File: src/rtl/uart_seq_pkg.sv
// Shared types and constants for the UART command/response sequencer.
package uart_seq_pkg;

    localparam int FRAME_LEN = 3;
    localparam int RESP_LEN  = 2;

    typedef enum logic [3:0] {
        RX0  = 4'd0,
        RX1  = 4'd1,
        RX2  = 4'd2,
        CMD  = 4'd3,
        RESP = 4'd4,
        TXH  = 4'd5,
        WH   = 4'd6,
        TXL  = 4'd7,
        WL   = 4'd8
    } state_t;

endpackage

File: src/rtl/uart_cmd_seq_if.sv
// UART byte path plus host command/response handshake of the sequencer.
interface uart_cmd_seq_if;

    logic        rdy;
    logic [7:0]  rx_data;
    logic        clr_rdy;
    logic        trmt;
    logic [7:0]  tx_data;
    logic        tx_done;
    logic        cmd_vld;
    logic [7:0]  cmd_op;
    logic [15:0] cmd_data;
    logic        cmd_ack;
    logic        resp_vld;
    logic [15:0] resp_data;
    logic        frm_err;
    logic        busy;

    modport master (
        input  rdy, rx_data, tx_done, cmd_ack, resp_vld, resp_data,
        output clr_rdy, trmt, tx_data, cmd_vld, cmd_op, cmd_data, frm_err, busy
    );

    modport slave (
        output rdy, rx_data, tx_done, cmd_ack, resp_vld, resp_data,
        input  clr_rdy, trmt, tx_data, cmd_vld, cmd_op, cmd_data, frm_err, busy
    );

endinterface

File: src/rtl/uart_cmd_seq_frame_timer.sv
// Inter-byte gap timer: saturating up-counter with a terminal-count flag.
module frame_timer #(
    parameter int TIMEOUT_CYC = 50000,
    parameter int TMR_W       = 16
) (
    input  logic clk,
    input  logic rst,
    input  logic clear,
    input  logic enable,
    output logic expired
);

    localparam logic [TMR_W-1:0] LAST = TMR_W'(TIMEOUT_CYC - 1);

    logic [TMR_W-1:0] cnt;

    // Holding at LAST keeps the counter from ever wrapping.
    always_ff @(posedge clk or posedge rst) begin
        if (rst) begin
            cnt <= '0;
        end else if (clear) begin
            cnt <= '0;
        end else if (enable && (cnt != LAST)) begin
            cnt <= cnt + TMR_W'(1);
        end
    end

    assign expired = (cnt == LAST);

endmodule

File: src/rtl/uart_cmd_seq.sv
// Assembles 3-byte UART command frames for the host and returns its 16-bit
// response as two transmitted bytes, high byte first.
module uart_cmd_seq #(
    parameter int TIMEOUT_CYC = 50000,
    parameter int TMR_W       = 16
) (
    input  logic            clk,
    input  logic            rst,
    uart_cmd_seq_if.master  bus
);

    import uart_seq_pkg::*;

    // state | meaning
    // RX0   | idle, waiting for opcode byte
    // RX1   | waiting for data high byte (gap timed)
    // RX2   | waiting for data low byte (gap timed)
    // CMD   | frame presented, waiting for cmd_ack
    // RESP  | waiting for resp_vld
    // TXH   | launch high response byte
    // WH    | waiting for tx_done rise of high byte
    // TXL   | launch low response byte
    // WL    | waiting for tx_done rise of low byte

    state_t state, state_nxt;

    logic [7:0]  op_q;
    logic [7:0]  hi_q;
    logic [15:0] resp_q;
    logic        tx_done_q;

    logic        clr_rdy_q;
    logic        trmt_q;
    logic [7:0]  tx_data_q;
    logic        cmd_vld_q;
    logic [7:0]  cmd_op_q;
    logic [15:0] cmd_data_q;
    logic        frm_err_q;

    logic capture;
    logic in_gap;
    logic expired;
    logic timeout;
    logic tx_rise;

    // The clr_rdy term blanks rdy while the UART is still dropping it.
    assign capture = bus.rdy && !clr_rdy_q &&
                     ((state == RX0) || (state == RX1) || (state == RX2));
    assign in_gap  = (state == RX1) || (state == RX2);
    assign timeout = in_gap && expired && !capture;
    assign tx_rise = bus.tx_done && !tx_done_q;

    frame_timer #(
        .TIMEOUT_CYC (TIMEOUT_CYC),
        .TMR_W       (TMR_W)
    ) u_timer (
        .clk     (clk),
        .rst     (rst),
        .clear   (capture),
        .enable  (in_gap),
        .expired (expired)
    );

    always_ff @(posedge clk or posedge rst) begin
        if (rst) begin
            state <= RX0;
        end else begin
            state <= state_nxt;
        end
    end

    always_comb begin
        state_nxt = state;
        case (state)
            RX0:     if (capture) state_nxt = RX1;
            RX1:     if (capture) state_nxt = RX2;
                     else if (timeout) state_nxt = RX0;
            RX2:     if (capture) state_nxt = CMD;
                     else if (timeout) state_nxt = RX0;
            CMD:     if (bus.cmd_ack) state_nxt = RESP;
            RESP:    if (bus.resp_vld) state_nxt = TXH;
            TXH:     state_nxt = WH;
            WH:      if (tx_rise) state_nxt = TXL;
            TXL:     state_nxt = WL;
            WL:      if (tx_rise) state_nxt = RX0;
            default: state_nxt = RX0;
        endcase
    end

    always_ff @(posedge clk or posedge rst) begin
        if (rst) begin
            op_q       <= '0;
            hi_q       <= '0;
            resp_q     <= '0;
            tx_done_q  <= 1'b0;
            clr_rdy_q  <= 1'b0;
            trmt_q     <= 1'b0;
            tx_data_q  <= '0;
            cmd_vld_q  <= 1'b0;
            cmd_op_q   <= '0;
            cmd_data_q <= '0;
            frm_err_q  <= 1'b0;
        end else begin
            tx_done_q <= bus.tx_done;
            clr_rdy_q <= capture;
            frm_err_q <= timeout;
            trmt_q    <= (state == TXH) || (state == TXL);

            if (capture && (state == RX0)) op_q <= bus.rx_data;
            if (capture && (state == RX1)) hi_q <= bus.rx_data;

            // Host-visible fields only change on a complete frame.
            if (capture && (state == RX2)) begin
                cmd_op_q   <= op_q;
                cmd_data_q <= {hi_q, bus.rx_data};
                cmd_vld_q  <= 1'b1;
            end else if ((state == CMD) && bus.cmd_ack) begin
                cmd_vld_q  <= 1'b0;
            end

            if ((state == RESP) && bus.resp_vld) resp_q <= bus.resp_data;

            if (state == TXH) tx_data_q <= resp_q[15:8];
            if (state == TXL) tx_data_q <= resp_q[7:0];
        end
    end

    assign bus.clr_rdy  = clr_rdy_q;
    assign bus.trmt     = trmt_q;
    assign bus.tx_data  = tx_data_q;
    assign bus.cmd_vld  = cmd_vld_q;
    assign bus.cmd_op   = cmd_op_q;
    assign bus.cmd_data = cmd_data_q;
    assign bus.frm_err  = frm_err_q;
    assign bus.busy     = (state != RX0);

endmodule

File: src/flat_wrapper.sv
// flat-port wrapper written by rule: the top's interface ports become plain ports
module uart_cmd_seq_flat import uart_seq_pkg::*;
#(
    parameter int TIMEOUT_CYC = 50000,
    parameter int TMR_W       = 16
)
  (clk, rst, bus_rdy, bus_rx_data, bus_tx_done, bus_cmd_ack, bus_resp_vld, bus_resp_data, bus_clr_rdy, bus_trmt, bus_tx_data, bus_cmd_vld, bus_cmd_op, bus_cmd_data, bus_frm_err, bus_busy);
  uart_cmd_seq_if bus_i ();
  input  logic clk;
  input  logic rst;
  input wire logic [$bits(bus_i.rdy)-1:0] bus_rdy;
  input wire logic [$bits(bus_i.rx_data)-1:0] bus_rx_data;
  input wire logic [$bits(bus_i.tx_done)-1:0] bus_tx_done;
  input wire logic [$bits(bus_i.cmd_ack)-1:0] bus_cmd_ack;
  input wire logic [$bits(bus_i.resp_vld)-1:0] bus_resp_vld;
  input wire logic [$bits(bus_i.resp_data)-1:0] bus_resp_data;
  output wire logic [$bits(bus_i.clr_rdy)-1:0] bus_clr_rdy;
  output wire logic [$bits(bus_i.trmt)-1:0] bus_trmt;
  output wire logic [$bits(bus_i.tx_data)-1:0] bus_tx_data;
  output wire logic [$bits(bus_i.cmd_vld)-1:0] bus_cmd_vld;
  output wire logic [$bits(bus_i.cmd_op)-1:0] bus_cmd_op;
  output wire logic [$bits(bus_i.cmd_data)-1:0] bus_cmd_data;
  output wire logic [$bits(bus_i.frm_err)-1:0] bus_frm_err;
  output wire logic [$bits(bus_i.busy)-1:0] bus_busy;
  assign bus_i.rdy = bus_rdy;
  assign bus_i.rx_data = bus_rx_data;
  assign bus_i.tx_done = bus_tx_done;
  assign bus_i.cmd_ack = bus_cmd_ack;
  assign bus_i.resp_vld = bus_resp_vld;
  assign bus_i.resp_data = bus_resp_data;
  assign bus_clr_rdy = bus_i.clr_rdy;
  assign bus_trmt = bus_i.trmt;
  assign bus_tx_data = bus_i.tx_data;
  assign bus_cmd_vld = bus_i.cmd_vld;
  assign bus_cmd_op = bus_i.cmd_op;
  assign bus_cmd_data = bus_i.cmd_data;
  assign bus_frm_err = bus_i.frm_err;
  assign bus_busy = bus_i.busy;
  uart_cmd_seq #(.TIMEOUT_CYC(TIMEOUT_CYC), .TMR_W(TMR_W)) u_core (.clk(clk), .rst(rst), .bus(bus_i));
endmodule
File: config.mk
export PLATFORM = asap7
export DESIGN_NAME = uart_cmd_seq_flat
export DESIGN_NICKNAME = d
export VERILOG_FILES = /design/src/rtl/uart_seq_pkg.sv /design/src/rtl/uart_cmd_seq_if.sv /design/src/rtl/uart_cmd_seq_frame_timer.sv /design/src/rtl/uart_cmd_seq.sv /design/src/flat_wrapper.sv
export SDC_FILE = /design/constraint.sdc
export NUM_CORES = 1
export LEC_CHECK = 0
export BUFFER_PORTS_ARGS = -buffer_cell BUFx2_ASAP7_75t_R
export CAP_MARGIN = 40
export CORE_ASPECT_RATIO = 1.4
export CORE_MARGIN = 1.2
export CORE_UTILIZATION = 46
export CORNER = BC
export CTS_BUF_LIST = BUFx16f_ASAP7_75t_R
export DETAILED_ROUTE_END_ITERATION = 6
export HOLD_SLACK_MARGIN = 12.0
export PLACE_DENSITY = 0.82
export SLEW_MARGIN = 20
export SYNTH_ARGS = -nofsm -noshare
export SYNTH_HDL_FRONTEND = slang
export SYNTH_SLANG_ARGS = --single-unit
File: constraint.sdc
# times in ps, capacitances in fF
create_clock -name clk -period 200 [get_ports clk]
set_input_delay 20 -clock clk [delete_from_list [all_inputs] [get_ports clk]]
set_output_delay 20 -clock clk [all_outputs]
set_load 5 [all_outputs]
==> metrics.csv, run 1 <==
stage;metric;value;unit
yosys;Seq/Total Area, Yosys;53.2;%
finish;fillers;635;
global_route;vias in the first global route;4481;
finish;Final Non-Filler Cells;763;
setup_path;FF-to-FF Start;u_core.state[2];
place;Port Buf Inserts;66;
yosys;Yosys reg bits;89;
place;Detailed Place HPWL;880;µm
yosys;library cells used by synthesis;31;
clock_tree;htree depth;3;
detailed_routing;via count;4706;
outcome;failing checks;negative setup slack;
finish;nets@finish;688;
timing;fin crit share;102;%
finish;Util after Layout;63.1;%
yosys;cells after synthesis;431;
floorplan;Total Die Area;201;µm²
timing;Final Hold Vio Count;0;
timing;Worst Max-Slew Pin Slew;142;ps
setup_path;FF-to-FF setup slack;-5;ps
finish;Ant. Diodes;0;
global_route;total overflow reported by the global router;0;
yosys;yosys warns;1;
finish;Synth-to-Final Area Change;32.7;%
timing;Setup WS post-layout;-4.80;ps
clock_tree;clock latency on the worst-skew pair;38;ps
power;part of the power in combinational logic;46.3;%
detailed_routing;Routed WL;1260;µm
floorplan;DIE WIDTH;12.3;µm
timing;RSZ-0062 raised after global routing;true;
power;NetSw;0.00127;W
floorplan;die height;16.3;µm
setup_path;WP data required;222;ps
power;power per cell area;41500;mW/mm²
setup_path;WP data arrival;227;ps
yosys;Top FF cell, synth;DFFASRHQNx1;
yosys;Synth Cell Area;63.5;µm²
global_route;grt M4 use;2.71;%
power;worst-case vdd ir drop;0.0134;V
detailed_routing;drt wl/cell;1.65;µm
detailed_routing;Pre-antenna DRT Iters;4;
setup_path;Cell Chain, Critical Path;AND4x1, AND3x1, BUFx6f, OA21x2;
clock_tree;clock sink count;89;
global_route;GRT Resource Usage Total;7.74;%
place;dpl cells;692;
setup_path;CP max stage delay;58;ps
finish;share of layout cells above drive strength 1;42.2;%
floorplan;# rows;50;
power;Seq pwr share;33.6;%
global_route;M2 Use GR;16.3;%
setup_path;CP Capture Type;register;
setup_path;Setup crit start kind;register;
timing;Rel. slew slack;55.6;%
detailed_routing;Avg Vias per Cell;6.17;
power;LEAKAGE;44.7;nW
detailed_routing;DRC Markers;0;
global_route;largest net degree at the start of global routing;90;
yosys;fraction of registers with async set or reset after synthesis;100;%
yosys;average size of a mapped cell;0.147;µm²
place;RePlAce Congestion;0.577;
setup_path;Worst path slowest cell;DFFASRHQNx1;
clock_tree;Root Buffer Master;BUFx16f;
floorplan;core area;133;µm²
timing;count of final max-slew check failures;0;
clock_tree;clock buffer depth;2;
outcome;status;finished, violations left;
detailed_routing;Detailed Route Iter0 Violations;124;
floorplan;initial core utilization;47.6;%
setup_path;cells on worst reg2reg path;4;
timing;Final Setup Violations;14;
timing;min Tclk post-route;205;ps
clock_tree;Inserted Clock Buffers;9;
setup_path;worst reg2reg endpoint;u_core.bus.cmd_op[7];
hold_path;Hold Crit Class;primary input to async pin;
power;switching share of total power;36.5;%
power;Internal;0.00222;W
run;MaxCap Viol Count;0;
setup_path;CP Max Fanout;41;
detailed_routing;Routed Antenna Nets;0;
floorplan;Ports;67;
timing;Fmax achieved;4880;MHz
global_route;GRT Max-Usage Layer;M2;
timing;Clock Skew;3.49;ps
clock_tree;CTS tree;done;
global_route;first-pass GRT wire length;2070;µm
setup_path;Setup CP Type;register to register;
global_route;M3 global-route usage;16.2;%
power;clock network power share;20.2;%
clock_tree;Clock Pin Slew Worst Setup and Hold Paths;10;ps
worst max path at each step:
stage | slack (ps) | from | endpoint
floorplan | -10 | u_core.u_timer.cnt[1] | u_core.u_timer.cnt[11]
global placement | 1 | u_core.u_timer.cnt[1] | u_core.u_timer.cnt[11]
detailed placement | -4 | u_core.u_timer.cnt[1] | u_core.u_timer.cnt[11]
CTS | -3 | u_core.u_timer.cnt[1] | u_core.u_timer.cnt[11]
global route | -6 | u_core.u_timer.cnt[3] | u_core.u_timer.cnt[8]
finish | -5 | u_core.state[2] | u_core.bus.cmd_op[7]
metal layers:
metal / wire (µm) / up-vias
M1: - / 1780
M2: 432 / 2603
M3: 663 / 273
M4: 117 / 50
M5: 48 / 0
M6: 0 / 0
M7: 0 / -
cells in the mapped netlist, drive strengths merged, types with 2 or more instances:
library cell	count	area [µm²]
OR4	13	1.39
NOR2	5	0.437
AO32	2	0.233
OR2	10	0.875
AND2	18	1.57
OA211	3	0.350
XNOR2	2	0.335
OAI21	5	0.583
NAND2	68	5.95
OA21	71	7.25
OR5	5	0.583
BUF	23	1.69
AO21	16	1.40
NOR3	3	0.481
AND5	3	0.350
DFFASRHQN	89	33.7
AND3	12	1.06
OR3	17	1.62
AND4	3	0.306
INV	57	2.49
worst max-delay path: cells and delay by family, from the launching register on:
family | cells | cell delay (ps)
flops | 1 | 58
compound gates | 1 | 26
buf+inv | 1 | 21
simple gates | 2 | 64
cells by family (layout without fill, tap and decap cells):
group | after synthesis | after routing | share of synthesized area (%)
simple gates | 157 | 157 | 23.0
other cells | 1 | 89 | 0.0689
flops | 89 | 89 | 53.2
buf+inv | 80 | 224 | 6.59
xor+xnor | 3 | 3 | 0.781
compound gates | 101 | 101 | 16.3
metrics by stage:
step / setup TNS, ps / power, W / hold slack, ps / setup WS (ps) / cell area (µm²)
5_1_grt: -14.1 / 0.00359 / 12.4 / -6.25 / 84.2
2_1_floorplan: -36.4 / 0.00242 / 10.0 / -9.77 / 67.4
6_report: -43.8 / 0.00349 / 10.9 / -4.80 / 84.2
3_5_place_dp: -4.53 / 0.00275 / 23.0 / -3.67 / 76.4
4_1_cts: -6.06 / 0.00348 / 12.2 / -3.13 / 83.8
3_3_place_gp: 0 / 0.00272 / 22.9 / 1.06 / 76.4
cell usage in the layout, fill, tap and decap left out, drive strengths merged, types with 5 or more instances in the layout:
master	count
DFFASRHQN	89
NAND2	68
TIEHI	89
AO21	16
OR3	17
AND3	12
NOR2	5
OAI21	5
OR4	13
OR2	10
BUF	160
INV	63
OA21	71
AND2	18
OR5	5
flip-flops by register name (all words and copies together) (netlist names), 4 cells and up:
signal,count
u_core.resp_q,16
u_core.hi_q,8
u_core.state,4
u_core.bus.tx_data,8
u_core.u_timer.cnt,16
u_core.bus.cmd_op,8
u_core.op_q,8
u_core.bus.cmd_data,16
area by class of cell:
class	instances	area (µm²)	share of cell area, %
Sequential cell	89	33.7	40.1
Multi-Input combinational cell	261	25.6	30.4
Timing Repair Buffer	151	11.9	14.2
Tie cell	89	3.89	4.62
Tap cell	100	2.92	3.46
Clock buffer	9	2.89	3.43
Inverter	57	2.52	3.00
Clock inverter	7	0.685	0.814
timing repair:
action                                  in CTS  in global routing
endpoints found under the setup margin       5                 29
hold buffers                                49                  1
setup buffers                                3                  2
cloned                                       0                  0
endpoints found under the hold margin       42                  7
pin swaps                                    7                  7
resized for setup                            0                  3
power by group through the flow:
stage                     Combinational (W)  Sequential, W  Clock, W
final                               0.00161        0.00117  0.000704
after global routing                0.00168        0.00119  0.000730
after CTS                           0.00160        0.00117  0.000705
after detailed placement            0.00157        0.00118         0
after global placement              0.00155        0.00118         0
after floorplan                     0.00125        0.00117         0
No activity file was read; power rests on OpenSTA's default activity.
==> inputs of run 2 (changes only) <==
--- a/config.mk
+++ b/config.mk
@@ -7,7 +7,6 @@
 export LEC_CHECK = 0
 export BUFFER_PORTS_ARGS = -buffer_cell BUFx2_ASAP7_75t_R
 export CAP_MARGIN = 40
-export CORE_ASPECT_RATIO = 1.4
 export CORE_MARGIN = 1.2
 export CORE_UTILIZATION = 46
 export CORNER = BC
==> metrics.csv, run 2 (synthesized netlist as in run 1, its figures left out) <==
stage;metric;value;unit;change
outcome;status;finished, violations left;;
floorplan;Ports;67;;unchanged
power;part of the power in combinational logic;46.1;%;-0.2 points
setup_path;Setup crit start kind;register;;
global_route;total overflow reported by the global router;0;;unchanged
finish;Synth-to-Final Area Change;32.5;%;
timing;count of final max-slew check failures;0;;unchanged
floorplan;DIE WIDTH;14.1;µm;+15%
global_route;vias in the first global route;4471;;-0.22%
setup_path;cells on worst reg2reg path;5;;+1
finish;share of layout cells above drive strength 1;43.1;%;+0.84 points
timing;Rel. slew slack;65.9;%;+10 points
global_route;first-pass GRT wire length;2130;µm;+3.2%
clock_tree;htree depth;3;;unchanged
detailed_routing;via count;4750;;+0.93%
detailed_routing;Routed Antenna Nets;0;;unchanged
timing;Setup WS post-layout;-8.99;ps;-4.18 ps
setup_path;Worst setup startpoint;u_core.u_timer.cnt[1];;
global_route;GRT Resource Usage Total;8.26;%;+0.52 points
global_route;largest net degree at the start of global routing;33;;-63%
power;switching share of total power;36.6;%;+0.089 points
setup_path;WP data required;224;ps;about the same
timing;Worst Max-Slew Pin Slew;109;ps;-32.7 ps
floorplan;# rows;42;;-16%
clock_tree;CTS tree;done;;
hold_path;Hold Crit Class;primary input to async pin;;
timing;WHS;15.0;ps;+4.03 ps
timing;Clock Skew;3.62;ps;+0.128 ps
clock_tree;clock sink count;89;;unchanged
setup_path;Setup CP Type;register to register;;
clock_tree;clock buffer depth;2;;unchanged
detailed_routing;Avg Vias per Cell;6.29;;+2.0%
setup_path;CP Max Fanout;4;;-90%
setup_path;FF-to-FF Start;u_core.u_timer.cnt[1];;
detailed_routing;drt wl/cell;1.70;µm;+2.6%
run;MaxCap Viol Count;0;;unchanged
power;worst-case vdd ir drop;0.0105;V;-22%
clock_tree;Inserted Clock Buffers;9;;unchanged
floorplan;initial core utilization;48.0;%;+0.41 points
power;NetSw;0.00127;W;-0.26%
detailed_routing;Detailed Route Iter0 Violations;131;;+5.6%
finish;nets@finish;696;;+1.2%
timing;RSZ-0062 raised after global routing;true;;
timing;Final Hold Vio Count;0;;unchanged
detailed_routing;Pre-antenna DRT Iters;3;;-1
setup_path;CP Capture Type;register;;
finish;commonest non-fill, non-tap cell in the layout;BUFx2;;
timing;fin crit share;104;%;+2.1 points
detailed_routing;DRC Markers;0;;unchanged
timing;Fmax achieved;4790;MHz;-2.0%
setup_path;WP data arrival;232;ps;+5 ps
outcome;failing checks;negative setup slack;;
clock_tree;Root Buffer Master;BUFx16f;;
finish;most frequent cells in the layout;122 x BUFx2, 89 x DFFASRHQNx1, 89 x TIEHIx1;;
place;Detailed Place HPWL;886;µm;+0.69%
power;LEAKAGE;44.9;nW;+0.48%
clock_tree;clock latency on the worst-skew pair;39;ps;about the same
power;Internal;0.00220;W;-0.64%
power;clock network power share;20.3;%;about the same
floorplan;core area;132;µm²;-0.85%
clock_tree;Clock Pin Slew Worst Setup and Hold Paths;10;ps;about the same
power;power per cell area;41300;mW/mm²;-0.38%
finish;Ant. Diodes;0;;unchanged
detailed_routing;Routed WL;1280;µm;+1.5%
floorplan;die height;14.1;µm;-13%
setup_path;FF-to-FF setup slack;-9;ps;-4 ps
power;Seq pwr share;33.7;%;about the same
place;RePlAce Congestion;0.554;;-4.1%
floorplan;Total Die Area;200;µm²;-0.40%
timing;min Tclk post-route;209;ps;+4.18 ps
power;Design Power;0.00347;W;-0.50%
place;Port Buf Inserts;66;;unchanged
timing;Final Setup Violations;4;;-10
==> run 2: power by group through the flow <==
stage	clock network, W	registers (W)	logic, W
after floorplan	0	0.00117	0.00125
after global placement	0	0.00118	0.00154
after detailed placement	0	0.00118	0.00156
after CTS	0.000708	0.00117	0.00159
after global routing	0.000731	0.00118	0.00167
final	0.000704	0.00117	0.00160
==> run 2: repair_timing <==
action / 4_1_cts / 5_1_grt
endpoints found under the setup margin: 6 / 12
gates resized for setup: 0 / 2
cloned: 0 / 0
hold buffers: 56 / 0
pin swaps: 2 / 6
setup buffers: 3 / 3
hold endpoints to repair: 71 / 0
==> run 2: per-layer routing <==
metal	share of wire [%]	track usage, %	wire length [µm]	up-vias
M6	0	0	0	0
M4	11	2.29	137	51
M7	0	0	0	-
M2	36	18.5	460	2594
M1	-	-	-	1796
M3	50	16.6	637	309
M5	3.6	3.19	46	0
==> run 2: through the flow <==
| stage | cell area (µm²) | worst slack, ps | utilization [%] | instances | setup TNS [ps] |
|---|---|---|---|---|---|
| 3_3_place_gp | 76.1 | 0.365 | 57.5 | 677 | 0 |
| 5_1_grt | 84.1 | -10.1 | 63.6 | 755 | -22.5 |
| 6_report | 84.1 | -8.99 | 63.6 | 755 | -15.7 |
| 2_1_floorplan | 67.4 | -9.77 | - | 519 | -36.4 |
| 3_5_place_dp | 76.1 | -3.41 | 57.5 | 677 | -8.83 |
| 4_1_cts | 83.8 | -5.71 | 63.3 | 752 | -5.97 |
==> run 2: layout make-up <==
class | instances | area [µm²]
Fill cell | 644 | 48.2
Sequential cell | 89 | 33.7
Multi-Input combinational cell | 261 | 25.5
Timing Repair Buffer | 159 | 12.6
Tie cell | 89 | 3.89
Clock buffer | 9 | 2.89
Inverter | 57 | 2.51
Tap cell | 84 | 2.45
Clock inverter | 7 | 0.467
==> run 2: critical path: stages (launching register included) <==
cell and delay [ps]:
DFFASRHQNx1 42, OR4x2 36, OR4x2 35, OR5x1 46, OAI21x1 13, AND3x2 21
==> run 2: path summary, 6_finish.rpt <==
kind                                          endpoint
worst max-delay path            u_core.u_timer.cnt[11]
worst min-delay path            u_core.bus.cmd_data[9]
worst max register to register  u_core.u_timer.cnt[11]
worst min register to register    u_core.bus.cmd_op[6]
max in group asynchronous       u_core.bus.cmd_data[7]
min in group clk                      u_core.tx_done_q
==> inputs of run 3 (changes only) <==
--- a/config.mk
+++ b/config.mk
@@ -13,6 +13,7 @@
 export CTS_BUF_LIST = BUFx16f_ASAP7_75t_R
 export DETAILED_ROUTE_END_ITERATION = 6
 export HOLD_SLACK_MARGIN = 12.0
+export MAX_ROUTING_LAYER = M5
 export PLACE_DENSITY = 0.82
 export SLEW_MARGIN = 20
 export SYNTH_ARGS = -nofsm -noshare
==> metrics.csv, run 3 (synthesized netlist as in run 1, its figures left out) <==
stage;metric;value;unit;change
outcome;status;finished, violations left;;
outcome;failing checks;negative setup slack;;
setup_path;CP Max Fanout;5;;+1
global_route;GRT Resource Usage Total;10.9;%;+2.7 points
detailed_routing;via count;4811;;+1.3%
clock_tree;clock buffer depth;2;;unchanged
power;power per cell area;41700;mW/mm²;+0.89%
clock_tree;CTS tree;done;;
finish;Multi-input gate area;25.5;µm²;about the same
setup_path;Setup CP Type;register to register;;
run;MaxCap Viol Count;0;;unchanged
clock_tree;clock sink count;89;;unchanged
power;worst-case vdd ir drop;0.0117;V;+11%
finish;fillers;609;;-5.4%
timing;count of final max-slew check failures;0;;unchanged
timing;Setup WS post-layout;-8.52;ps;+0.464 ps
detailed_routing;Routed WL;1320;µm;+2.9%
detailed_routing;Routed Antenna Nets;0;;unchanged
clock_tree;clock latency on the worst-skew pair;38;ps;about the same
place;Detailed Place HPWL;888;µm;+0.19%
finish;share of layout cells above drive strength 1;43.2;%;+0.085 points
floorplan;# rows;42;;unchanged
global_route;largest net degree at the start of global routing;33;;unchanged
setup_path;Worst setup startpoint;u_core.u_timer.cnt[3];;
floorplan;Ports;67;;unchanged
finish;Util after Layout;63.8;%;+0.23 points
timing;Clock Skew;3.67;ps;+0.0505 ps
detailed_routing;Avg Vias per Cell;6.36;;+1.2%
setup_path;Worst path slowest cell;DFFASRHQNx1;;
detailed_routing;DRC Markers;0;;unchanged
setup_path;Setup crit start kind;register;;
timing;Worst Max-Slew Pin Slew;112;ps;+3.15 ps
finish;Ant. Diodes;0;;unchanged
timing;fin crit share;104;%;-0.23 points
global_route;first-pass GRT wire length;2140;µm;+0.52%
clock_tree;htree depth;3;;unchanged
place;RePlAce Congestion;0.603;;+8.9%
hold_path;Hold Crit Class;primary input to async pin;;
finish;Synth-to-Final Area Change;33.0;%;
detailed_routing;drt wl/cell;1.74;µm;+2.8%
floorplan;DIE WIDTH;14.1;µm;unchanged
setup_path;WP data arrival;231;ps;about the same
timing;setup_tns;-16.5;ps;-0.829 ps
power;LEAKAGE;45.3;nW;+0.87%
floorplan;core area;132;µm²;unchanged
setup_path;CP max stage delay;45;ps;about the same
timing;min Tclk post-route;209;ps;-0.464 ps
setup_path;Cell Chain, Critical Path;OR4x2, OR4x1, OR5x1, OAI21x1, AND3x2;;
timing;WHS;15.4;ps;+0.449 ps
clock_tree;Clock Pin Slew Worst Setup and Hold Paths;11;ps;about the same
finish;nets@finish;697;;+0.14%
floorplan;die height;14.1;µm;unchanged
place;pre-CTS WS;-3.07;ps;+0.334 ps
setup_path;WP data required;223;ps;about the same
detailed_routing;Detailed Route Iter0 Violations;180;;+37%
floorplan;Total Die Area;200;µm²;unchanged
setup_path;CP Capture Type;register;;
detailed_routing;Pre-antenna DRT Iters;4;;+1
setup_path;FF-to-FF setup slack;-9;ps;about the same
timing;Fmax achieved;4800;MHz;+0.22%
setup_path;FF-to-FF Start;u_core.u_timer.cnt[3];;
place;Port Buf Inserts;66;;unchanged
global_route;vias in the first global route;4483;;+0.27%
timing;Rel. slew slack;64.9;%;-0.98 points
timing;RSZ-0062 raised after global routing;true;;
floorplan;initial core utilization;48.0;%;unchanged
clock_tree;Inserted Clock Buffers;9;;unchanged
global_route;total overflow reported by the global router;0;;unchanged
finish;storage element area;33.7;µm²;unchanged
timing;Final Setup Violations;3;;-1
timing;Final Hold Vio Count;0;;unchanged
clock_tree;Root Buffer Master;BUFx16f;;
finish;most frequent cells in the layout;121 x BUFx2, 89 x DFFASRHQNx1, 89 x TIEHIx1;;
finish;commonest non-fill, non-tap cell in the layout;BUFx2;;
-- run 3: cell count changes in the layout (fill, tap and decap cells not counted), sizes merged --
cell,change
BUF,+1
-- run 3: stage by stage --
step | cells | total power (W) | area (µm²)
4_1_cts | 747 | 0.00350 | 83.6
3_3_place_gp | 677 | 0.00272 | 76.1
2_1_floorplan | 519 | 0.00242 | 67.4
5_1_grt | 756 | 0.00362 | 84.4
6_report | 756 | 0.00352 | 84.4
3_5_place_dp | 677 | 0.00274 | 76.1
-- run 3: path summary, 6_finish.rpt --
path                                            to  depth (start not counted)
max in group asynchronous          u_core.state[2]                          4
setup reg to reg            u_core.u_timer.cnt[11]                          5
setup / recovery            u_core.u_timer.cnt[11]                          5
min in group clk                  u_core.tx_done_q                          4
hold reg to reg               u_core.bus.cmd_op[1]                          2
hold / removal             u_core.bus.cmd_data[10]                          3
-- run 3: power breakdown --
group / leakage, nW / total (W) / internal (W) / switching [W]
registers: 10.5 / 0.00117 / 0.00102 / 0.000145
logic: 31.3 / 0.00161 / 0.000760 / 0.000851
clock network: 3.44 / 0.000738 / 0.000432 / 0.000306
total: 45.3 / 0.00352 / 0.00222 / 0.00130
-- run 3: cell type report --
class | count | area share (%)
tap | 84 | 2.90
tie | 89 | 4.61
timing repair buffer | 160 | 15.1
clock inverter | 7 | 0.778
inverter | 57 | 2.97
sequential | 89 | 40.0
multi-input combinational | 261 | 30.2
clock buffer | 9 | 3.42
-- run 3: routing by layer --
metal | GRT usage, % | wire length (µm) | vias up
M7 | - | 0 | -
M6 | - | 0 | 0
M5 | 3.21 | 50 | 0
M4 | 2.09 | 126 | 50
M3 | 17.0 | 669 | 301
M2 | 18.7 | 472 | 2662
M1 | - | - | 1798
-- run 3: repair_timing --
| item | in CTS | in global routing |
|---|---|---|
| hold buffers | 51 | 3 |
| setup buffers | 3 | 5 |
| resized for setup | 0 | 2 |
| cloned | 0 | 1 |
| hold endpoints to repair | 71 | 3 |
| pin swaps | 3 | 2 |
| endpoints found under the setup margin | 6 | 27 |
-- run 3: critical path, delay by kind of cell, from the launching register on --
family / cells / cell delay [ps]
DFF: 1 / 45
AOI/OAI and AO/OA: 1 / 13
and+or+nand+nor: 4 / 134
